## src/rtl/adex_loader_pkg.sv

```systemverilog
// rtl/adex_loader_pkg.sv - shared constants, TX state encoding and slot nibble helper for the AdEx parameter loader
package adex_loader_pkg;

  localparam logic [3:0] HEADER_NIB = 4'h0;
  localparam logic [3:0] FOOTER_NIB = 4'hF;
  localparam int         NUM_PARAMS = 7;
  localparam int         NUM_SLOTS  = 16;
  localparam logic [3:0] LAST_SLOT  = 4'(NUM_SLOTS - 1);

  // Byte positions inside the parameter frame, most significant byte sent first
  localparam int IDX_DELTAT = 0;
  localparam int IDX_TAUW   = 1;
  localparam int IDX_A      = 2;
  localparam int IDX_B      = 3;
  localparam int IDX_VRESET = 4;
  localparam int IDX_VT     = 5;
  localparam int IDX_IBIAS  = 6;

  typedef enum logic [2:0] {
    TX_IDLE    = 3'd0,
    TX_SLOT_LO = 3'd1,
    TX_SLOT_HI = 3'd2,
    TX_HOLD    = 3'd3,
    TX_DONE    = 3'd4
  } tx_state_t;

  // Nibble carried by a given slot: header, 14 data nibbles high-first, footer
  function automatic logic [3:0] slot_nibble(input logic [55:0] params, input logic [3:0] slot);
    logic [55:0] shifted;
    logic [3:0]  nib;
    shifted = params << {slot - 4'd1, 2'b00};
    if (slot == 4'd0)
      nib = HEADER_NIB;
    else if (slot == LAST_SLOT)
      nib = FOOTER_NIB;
    else
      nib = shifted[55:52];
    return nib;
  endfunction

endpackage

```

## src/rtl/adex_strobe_timer.sv

```systemverilog
// rtl/adex_strobe_timer.sv - loadable 8-bit down-counter with a one-cycle expiry pulse
module adex_strobe_timer (
  input  logic       clk,
  input  logic       rst_n,
  input  logic       load,
  input  logic [7:0] load_val,
  output logic       expire
);

  logic [7:0] cnt;

  // Load a phase length, then count down and park at zero
  always_ff @(posedge clk or negedge rst_n) begin
    if (!rst_n)
      cnt <= 8'd0;
    else if (load)
      cnt <= load_val;
    else if (cnt != 8'd0)
      cnt <= cnt - 8'd1;
  end

  // Expiry flags the last cycle of the loaded phase so the owner can reload on the same edge
  assign expire = (cnt == 8'd1);

endmodule

```

## src/rtl/adex_param_loader_tx.sv

```systemverilog
// rtl/adex_param_loader_tx.sv - nibble-serial AdEx parameter frame transmitter (optional abort: ADEX_LOADER_TX_ABORT_EN)
module adex_param_loader_tx
  import adex_loader_pkg::*;
#(
  parameter int HALF_PERIOD = 4,
  parameter int HOLD_CYCLES = 4
) (
  input  logic        clk,
  input  logic        rst_n,
  input  logic        start,
  input  logic [55:0] param_bus,
`ifdef ADEX_LOADER_TX_ABORT_EN
  input  logic        abort,
`endif
  output logic        busy,
  output logic        done,
  output logic        load_mode_o,
  output logic        load_enable_o,
  output logic [3:0]  nibble_o
);

  localparam logic [7:0] HALF_LEN = 8'(HALF_PERIOD);
  localparam logic [7:0] HOLD_LEN = 8'(HOLD_CYCLES);

  tx_state_t   state, state_nxt;
  logic [3:0]  slot;
  logic [55:0] snapshot;
  logic        timer_load;
  logic [7:0]  timer_val;
  logic        timer_expire;
  logic        abort_req;

`ifdef ADEX_LOADER_TX_ABORT_EN
  assign abort_req = abort;
`else
  assign abort_req = 1'b0;
`endif

  adex_strobe_timer u_timer (
    .clk      (clk),
    .rst_n    (rst_n),
    .load     (timer_load),
    .load_val (timer_val),
    .expire   (timer_expire)
  );

  // State register
  always_ff @(posedge clk or negedge rst_n) begin
    if (!rst_n)
      state <= TX_IDLE;
    else
      state <= state_nxt;
  end

  // Next-state and timer reload; every phase entry reloads the timer on the same edge
  always_comb begin
    state_nxt  = state;
    timer_load = 1'b0;
    timer_val  = HALF_LEN;
    case (state)
      TX_IDLE: begin
        if (start) begin
          state_nxt  = TX_SLOT_LO;
          timer_load = 1'b1;
        end
      end
      TX_SLOT_LO: begin
        if (timer_expire) begin
          state_nxt  = TX_SLOT_HI;
          timer_load = 1'b1;
        end
      end
      TX_SLOT_HI: begin
        if (timer_expire) begin
          timer_load = 1'b1;
          if (slot == LAST_SLOT) begin
            state_nxt = TX_HOLD;
            timer_val = HOLD_LEN;
          end else begin
            state_nxt = TX_SLOT_LO;
          end
        end
      end
      TX_HOLD: begin
        if (timer_expire)
          state_nxt = TX_DONE;
      end
      TX_DONE:  state_nxt = TX_IDLE;
      default:  state_nxt = TX_IDLE;
    endcase
    // Start wins in IDLE; abort only acts once a frame is running
    if (abort_req && (state != TX_IDLE))
      state_nxt = TX_IDLE;
  end

  // Frame snapshot and slot counter, restarted on every accepted start
  always_ff @(posedge clk or negedge rst_n) begin
    if (!rst_n) begin
      snapshot <= 56'd0;
      slot     <= 4'd0;
    end else if ((state == TX_IDLE) && (state_nxt == TX_SLOT_LO)) begin
      snapshot <= param_bus;
      slot     <= 4'd0;
    end else if ((state == TX_SLOT_HI) && (state_nxt == TX_SLOT_LO)) begin
      slot     <= slot + 4'd1;
    end
  end

  // Nibble changes only on entry to a low phase and clears when the frame ends
  always_ff @(posedge clk or negedge rst_n) begin
    if (!rst_n)
      nibble_o <= 4'd0;
    else if ((state == TX_IDLE) && (state_nxt == TX_SLOT_LO))
      nibble_o <= HEADER_NIB;
    else if ((state == TX_SLOT_HI) && (state_nxt == TX_SLOT_LO))
      nibble_o <= slot_nibble(snapshot, slot + 4'd1);
    else if (state_nxt == TX_IDLE)
      nibble_o <= 4'd0;
  end

  // Pin-level outputs decoded straight from the state register so reset clears them at once
  always_comb begin
    busy          = (state == TX_SLOT_LO) || (state == TX_SLOT_HI) || (state == TX_HOLD);
    load_mode_o   = busy;
    load_enable_o = (state == TX_SLOT_HI);
    done          = (state == TX_DONE);
  end

endmodule

```

## config.mk

```make
export PLATFORM = asap7
export DESIGN_NAME = adex_param_loader_tx
export DESIGN_NICKNAME = d
export VERILOG_FILES = /design/src/rtl/adex_loader_pkg.sv /design/src/rtl/adex_strobe_timer.sv /design/src/rtl/adex_param_loader_tx.sv
export SDC_FILE = /design/constraint.sdc
export NUM_CORES = 1
export LEC_CHECK = 0
export ABC_AREA = 1
export BUFFER_PORTS_ARGS = -buffer_cell BUFx2_ASAP7_75t_R
export CORE_ASPECT_RATIO = 0.9
export CORE_MARGIN = 1
export CORE_UTILIZATION = 50
export CORNER = WC
export DETAILED_ROUTE_END_ITERATION = 8
export GPL_TIMING_DRIVEN = 0
export PLACE_DENSITY = 0.84
export SLEW_MARGIN = 20
export SYNTH_ARGS = -nofsm -noshare
export SYNTH_HDL_FRONTEND = slang
export SYNTH_SLANG_ARGS = --single-unit
```

## constraint.sdc

```tcl
# times in ps, capacitances in fF
create_clock -name clk -period 1025 [get_ports clk]
set_input_delay 0 -clock clk [delete_from_list [all_inputs] [get_ports clk]]
set_output_delay 0 -clock clk [all_outputs]
set_load 1 [all_outputs]
```

==> reports/results.ini, run 1 <==
[clocking]
clock_sink_count = 75
cts_root_buf = BUFx4_ASAP7_75t_R
clk_latency_ps = 93
clock_tree.buffer_depth = 2
cts_inserted_buffers = 9
htree_num_levels = 3
cts_tree = built
clkTransAtPathRegs_ps = 33

[power_and_ir_drop]
power.net_switching_uw = 26.3
seq_power_share_pct = 49.2
comb_power_share_pct = 12.8
power.static_leakage_nw = 1060
worst_ir_drop_vdd_uv = 617
internal_power_uw = 75.9
swShare_pct = 25.4
clkPwrFrac_pct = 38.0
powerDensity_nw_per_um2 = 1220

[synthesis]
synthDominantAreaCellType = DFFASRHQNx1_ASAP7_75t_R
synth_cell_type_count = 27
number_of_warnings_printed_during_yosys_synthesis = 1
post_synth_instance_area_um2 = 60.1
post-synth-top-area-fraction_pct = 47.3
synth_top_cells_by_area = DFFASRHQNx1_ASAP7_75t_R (47%), NOR2x1_ASAP7_75t_R (10%), AO21x1_ASAP7_75t_R (9.6%), OAI21x1_ASAP7_75t_R (8.0%), AOI21x1_ASAP7_75t_R (6.0%)
syn-instance-count = 422
synth.avg_cell_area_um2 = 0.142
synth-seq-cells = 75
synth_ff_type = DFFASRHQNx1_ASAP7_75t_R
async_reset_ff_share_pct = 100
synth_seq_area_share_pct = 47.3

[die]
start_util_pct = 50.9
core_region_area_um2 = 118
chipWidth_um = 13.6
die_y_um = 12.4
ioPinCount = 67
rows = 38
design.die.area_um2 = 168

[critical_path]
crit_cells = 8
path_common_cell = BUFx3_ASAP7_75t_R
worst_path_largest_cell_delay_ps = 124
r2r_setup_slack_ps = 551
reg2regPathDepth = 8
start_kind = flop
criticalPathCategory = flop to flop
worstPathBufferInverterCount = 6
rr_endpoint = snapshot[53]
arrival_time_at_the_worst_endpoint_ps = 537
slowest_stage = DFFASRHQNx1_ASAP7_75t_R
r2r_start = state[1]
cp_cell_sequence = INVx2 -> OR3x1 -> BUFx3 -> INVx3 -> BUFx3 -> BUFx3 -> AO21x1 -> BUFx2
timing.critical_path.max_delay_family = buffers and inverters
cp-startpoint = state[1]
critPathMaxFanout = 10
endpoint_required_time_on_the_critical_path_ps = 1088
worst_setup_path_endpoint = snapshot[53]
end_kind = flop

[global_route]
first_global_vias = 4599
gr-usage-all-layers_pct = 10.1
grt_overflow_total = 0
wire_length_of_the_first_global_routing_pass_um = 2140
maximum_number_of_pins_on_one_net_before_global_route_repair = 30

[timing]
timing.final.hold_violations = 0
clock-skew-final_ps = 5.45
layout_worst_path_cycle_share_pct = 46.2
max_clock_freq_ghz = 2.11
finalSetupViolCount = 0
fin_crit_ps = 474
tns_ps = 0
timing.max_slew.rel_slack_pct = 53.3
rsz_0062_raised_after_global_routing = no
worst-slew-pin-transition_ps = 150
maxSlewViolCount = 0

[final_layout]
drive_above_1_share_pct = 42.6
area_of_combinational_cells_with_multiple_inputs_um2 = 27.7
synth_to_layout_area_growth_pct = 41.3
antenna_cells = 0
nets = 806
design_area_um2 = 84.9
ff_latch_area_um2 = 28.4
fillerInstances = 550

[detailed_routing]
detailroute.via_count = 4987
m3RoutedLength_um = 715
drt_iter0_drc = 73
ant_nets = 0
post-route-drc-count = 0
detail_route.first_pass.iterations = 4
routedWlPerCell_um = 1.65
route.m4.wl_um = 168
m2Wirelength_um = 448
detail_route.wirelength_um = 1360
routed_via_density = 6.05

[place]
placed_cell_area_um2 = 71.0
numPortBuffers = 66
dp_hpwl_um = 915
place.gp.congestion = 0.603

[run]
max_cap_violations = 0

[hold_path]
hp-class = input port to flop

[status]
run_status = complete, no violations

## flip-flops by register name, summed over array words and instances, names as in the netlist
signal       count
nibble_o         4
slot             4
state            3
snapshot        56
u_timer.cnt      8
## worst min-delay path: cells and delay by family
kind	cells	cell delay (ps)
compound gates	1	29
buf+inv	4	102
## metal layers
metal / GRT usage (%) / up-vias / part of all wire, %
M7: 0 / - / 0
M6: 0 / 0 / 0
M5: 2.13 / 0 / 2.2
M4: 3.77 / 49 / 12
M3: 21.2 / 362 / 52
M2: 22.3 / 2636 / 33
M1: - / 1940 / -
## stage by stage
stage	utilization (%)	hold slack, ps	power, mW	instances	worst slack, ps
floorplan	-	-28.2	0.0543	496	611
global placement	59.6	36.1	0.0588	638	593
detailed placement	60.2	19.6	0.0594	640	585
CTS	69.5	-63.9	0.102	784	560
global route	71.9	6.71	0.106	824	540
finish	71.9	10.9	0.103	824	551
## Yosys cell counts (7+ instances only)
| master | instances |
|---|---|
| NAND2x1_ASAP7_75t_R | 24 |
| INVx1_ASAP7_75t_R | 28 |
| BUFx3_ASAP7_75t_R | 7 |
| DFFASRHQNx1_ASAP7_75t_R | 75 |
| AND3x1_ASAP7_75t_R | 9 |
| BUFx2_ASAP7_75t_R | 16 |
| AND2x2_ASAP7_75t_R | 23 |
| NOR2x1_ASAP7_75t_R | 69 |
| AO21x1_ASAP7_75t_R | 66 |
| OAI21x1_ASAP7_75t_R | 41 |
| AOI21x1_ASAP7_75t_R | 31 |
## final cells by class
| class | instances | share of cell area, % |
|---|---|---|
| Sequential cell | 75 | 33.5 |
| Multi-Input combinational cell | 284 | 32.7 |
| Timing Repair Buffer | 240 | 21.2 |
| Tie cell | 75 | 3.86 |
| Tap cell | 76 | 2.61 |
| Buffer | 26 | 2.54 |
| Inverter | 36 | 2.03 |
| Clock buffer | 12 | 1.58 |
## power by group through the flow
stage                     Clock, mW  Combinational, mW  Sequential [mW]
after global placement            0            0.00639           0.0524
after global routing         0.0415             0.0140           0.0507
final                        0.0392             0.0133           0.0508
after CTS                    0.0394             0.0117           0.0508
after detailed placement          0            0.00713           0.0522
after floorplan                   0            0.00206           0.0523
## logic make-up (layout without fill, tap and decap cells)
family	Yosys count	count (layout)	share of synthesized area (%)
compound gates	142	142	24.4
buf+inv	62	314	6.46
flops	75	75	47.3
other cells	1	75	0.0728
simple gates	138	138	20.7
xor+xnor	4	4	1.07
## timing repair
action	4_1_cts	5_1_grt
hold endpoints to repair	102	14
hold buffers	132	40
setup buffers	0	0
gates resized for setup	0	0
## worst min-delay path by stage
stage                       start      endpoint  slack (ps)  cells after the start
floorplan                   rst_n   nibble_o[0]         -28                      0
global placement     param_bus[1]   snapshot[1]          36                      2
detailed placement          rst_n  snapshot[26]          20                      1
CTS                  param_bus[2]   snapshot[2]         -64                      2
global route        param_bus[14]  snapshot[14]           7                      5
finish              param_bus[37]  snapshot[37]          11                      5
## cell usage in the layout (no fill, tap or decap), drive strengths merged
cell       netlist  layout
NOR3             1       1
XNOR2            1       1
INV             36      36
OR3              6       6
AOI22            2       2
OA21             2       2
NAND3            1       1
AND3             9       9
OAI21           41      41
DFFASRHQN       75      75
OR2              1       1
BUF             26     278
XOR2             3       3
NOR2            70      70
AND2            23      23
NAND2           26      26
OR4              1       1
AOI21           31      31
TIEHI            1      75
AO21            66      66
Power figures use the tool's default switching activity.
==> run 2: changes to the inputs <==
--- a/config.mk
+++ b/config.mk
@@ -5,7 +5,7 @@
 export SDC_FILE = /design/constraint.sdc
 export NUM_CORES = 1
 export LEC_CHECK = 0
-export ABC_AREA = 1
+export ABC_AREA = 0
 export BUFFER_PORTS_ARGS = -buffer_cell BUFx2_ASAP7_75t_R
 export CORE_ASPECT_RATIO = 0.9
 export CORE_MARGIN = 1
==> constraint.sdc (replaced) <==
# times in ps, capacitances in fF
create_clock -name clk -period 495 [get_ports clk]
set_input_delay 0 -clock clk [delete_from_list [all_inputs] [get_ports clk]]
set_output_delay 0 -clock clk [all_outputs]
set_load 1 [all_outputs]
==> run 2 against run 1 <==
  * Area after synthesis fell by 5.3%
  * Sequential share of layout area rose by 1.2 points
  * Die area fell by 4.5%
  * Largest power group is now combinational cells
  * Non-clock buffer count fell by 1
==> reports/results.ini, run 2 <==
[synthesis]
post-synth-top-area-fraction_pct = 50.0
synth_most_common_cell = DFFASRHQNx1_ASAP7_75t_R
combinational_family_with_the_most_area_after_synthesis = simple AND/OR/NAND/NOR gates
xor_and_xnor_fraction_of_the_mapped_netlist_area_pct = 0.872
synth-seq-cells = 75
synthDominantAreaCellType = DFFASRHQNx1_ASAP7_75t_R
synth_fa_ha_area_share_pct = 0
ys_top_cells_by_count = DFFASRHQNx1_ASAP7_75t_R (75), AO21x1_ASAP7_75t_R (67), NOR2x1_ASAP7_75t_R (66)
synth_ff_type = DFFASRHQNx1_ASAP7_75t_R
synth_compound_area_share_pct = 19.9
synth_cell_type_count = 31
synth-simple-area-share_pct = 22.3
synth_top_cells_by_area = DFFASRHQNx1_ASAP7_75t_R (50%), AO21x1_ASAP7_75t_R (10%), NOR2x1_ASAP7_75t_R (10%), OA211x2_ASAP7_75t_R (5.3%), NAND2x1_ASAP7_75t_R (4.3%)
async_reset_ff_share_pct = 100
syn-instance-count = 394
synth_seq_area_share_pct = 50.0
number_of_warnings_printed_during_yosys_synthesis = 1
synth.avg_cell_area_um2 = 0.144
post_synth_instance_area_um2 = 56.9

[critical_path]
path_common_cell = BUFx2_ASAP7_75t_R
critPathMaxFanout = 10
arrival_time_at_the_worst_endpoint_ps = 522
slowest_stage = DFFASRHQNx1_ASAP7_75t_R
worst_path_largest_cell_delay_ps = 124
end_kind = flop
criticalPathCategory = flop to flop
cp_cell_sequence = AND4x1 -> BUFx6f -> BUFx2 -> BUFx2 -> AO21x1 -> BUFx2
start_kind = flop
endpoint_required_time_on_the_critical_path_ps = 559

[final_layout]
register_containing_the_most_flip_flops_in_the_final_layout = snapshot
area_of_combinational_cells_with_multiple_inputs_um2 = 24.5
fillerInstances = 486
antenna_cells = 0
largest_reg_flops = 56
layout.cells.most_common_list = BUFx2_ASAP7_75t_R (257), DFFASRHQNx1_ASAP7_75t_R (75), TIEHIx1_ASAP7_75t_R (75)
ff_latch_area_um2 = 28.4
nets = 777
drive_above_1_share_pct = 47.6
final_common_cell = BUFx2_ASAP7_75t_R
reg.largest.list = snapshot: 56 flops, u_timer.cnt: 8 flops
synth_to_layout_area_growth_pct = 44.3

[die]
die_y_um = 12.1
chipWidth_um = 13.2
design.die.area_um2 = 160
start_util_pct = 50.9
ioPinCount = 67
rows = 37
core_region_area_um2 = 112

[power_and_ir_drop]
finalPower_uw = 752
powerDensity_nw_per_um2 = 9170
worst_ir_drop_vdd_uv = 4260
power.static_leakage_nw = 841

[detailed_routing]
route.m4.wl_um = 135
post-route-drc-count = 0
routed_via_density = 6.14
detail_route.wirelength_um = 1330
ant_nets = 0
detailroute.via_count = 4896
drt_iter0_drc = 86
m2Wirelength_um = 442
m3RoutedLength_um = 699
detail_route.first_pass.iterations = 6
routedWlPerCell_um = 1.67
highest-signal-layer = M5

[timing]
clock-skew-final_ps = 6.42
worst-slew-pin-transition_ps = 167
tns_ps = 0
max_clock_freq_ghz = 2.18
layout_worst_path_cycle_share_pct = 92.5
finalHoldWorstSlack_ps = 3.55
fin_crit_ps = 458
timing.max_slew.rel_slack_pct = 47.9
rsz_0062_raised_after_global_routing = no
timing.final.hold_violations = 0
maxSlewViolCount = 0
finalSetupViolCount = 0

[clocking]
cts_tree = built
htree_num_levels = 3
clock_sink_count = 75
clock_tree.buffer_depth = 2
post-cts-setup-buffers = 0
ctsHoldBuffers = 126
cts_repair_resize_count = 0
clk_latency_ps = 93
clkTransAtPathRegs_ps = 35
cts_root_buf = BUFx4_ASAP7_75t_R
cts_inserted_buffers = 9

[global_route]
wire_length_of_the_first_global_routing_pass_um = 2110
gr-usage-all-layers_pct = 10.2
maximum_number_of_pins_on_one_net_before_global_route_repair = 34
grt_overflow_total = 0
first_global_vias = 4560

[place]
dp_hpwl_um = 836
numPortBuffers = 66
place.gp.congestion = 0.576

[hold_path]
hp-class = input port to asynchronous set/reset pin

[run]
max_cap_violations = 0

[status]
run_status = complete, no violations

-- run 2: metal layers --
| metal | GRT usage, % | vias up |
|---|---|---|
| M7 | 0 | - |
| M6 | 0 | 0 |
| M2 | 21.8 | 2613 |
| M3 | 21.8 | 349 |
| M4 | 2.34 | 57 |
| M5 | 3.69 | 0 |
| M1 | - | 1877 |
-- run 2: stage by stage --
step / setup slack, ps / cells / instance area (um2) / utilization, %
floorplan: 72.7 / 468 / 60.1 / -
global placement: 57.2 / 608 / 67.1 / 60.1
detailed placement: 50.6 / 610 / 67.7 / 60.6
CTS: 42.7 / 752 / 78.8 / 70.5
global route: 24.6 / 797 / 82.1 / 73.5
finish: 37.0 / 797 / 82.1 / 73.5
-- run 2: critical path: cells and delay by family (launching register included) --
kind / cells / cell delay [ps]
buffers and inverters: 4 / 194
DFF: 1 / 124
and+or+nand+nor: 1 / 65
AOI/OAI and AO/OA: 1 / 42
-- run 2: cell families (layout without fill, tap and decap cells) --
kind of cell	after synthesis	in the layout
compound gates	116	116
xor+xnor	3	3
buf+inv	65	320
flops	75	75
other cells	1	75
simple gates	134	134
-- run 2: layout make-up --
cell class | instances | area share [%]
buffer | 26 | 2.67
clock buffer | 16 | 2.31
inverter | 39 | 2.11
multi-input combinational | 253 | 29.8
sequential | 75 | 34.6
tap | 74 | 2.63
tie | 75 | 4.00
timing repair buffer | 239 | 21.8
-- run 2: worst paths after layout --
path,from,end,slack [ps],cells after the start
hold reg to reg,u_timer.cnt[7],u_timer.cnt[7],107,2
setup reg to reg,state[1],snapshot[18],37,6
max in group asynchronous,rst_n,snapshot[48],331,6
min in group clk,param_bus[8],snapshot[8],13,5
setup / recovery,state[1],snapshot[18],37,6
hold / removal,rst_n,snapshot[14],4,4
-- run 2: where the power goes --
group	internal (mW)	total (mW)	switching, mW
combinational	0.221	0.383	0.161
sequential	0.217	0.270	0.0531
clock	0.0539	0.0998	0.0459
total	0.492	0.752	0.260
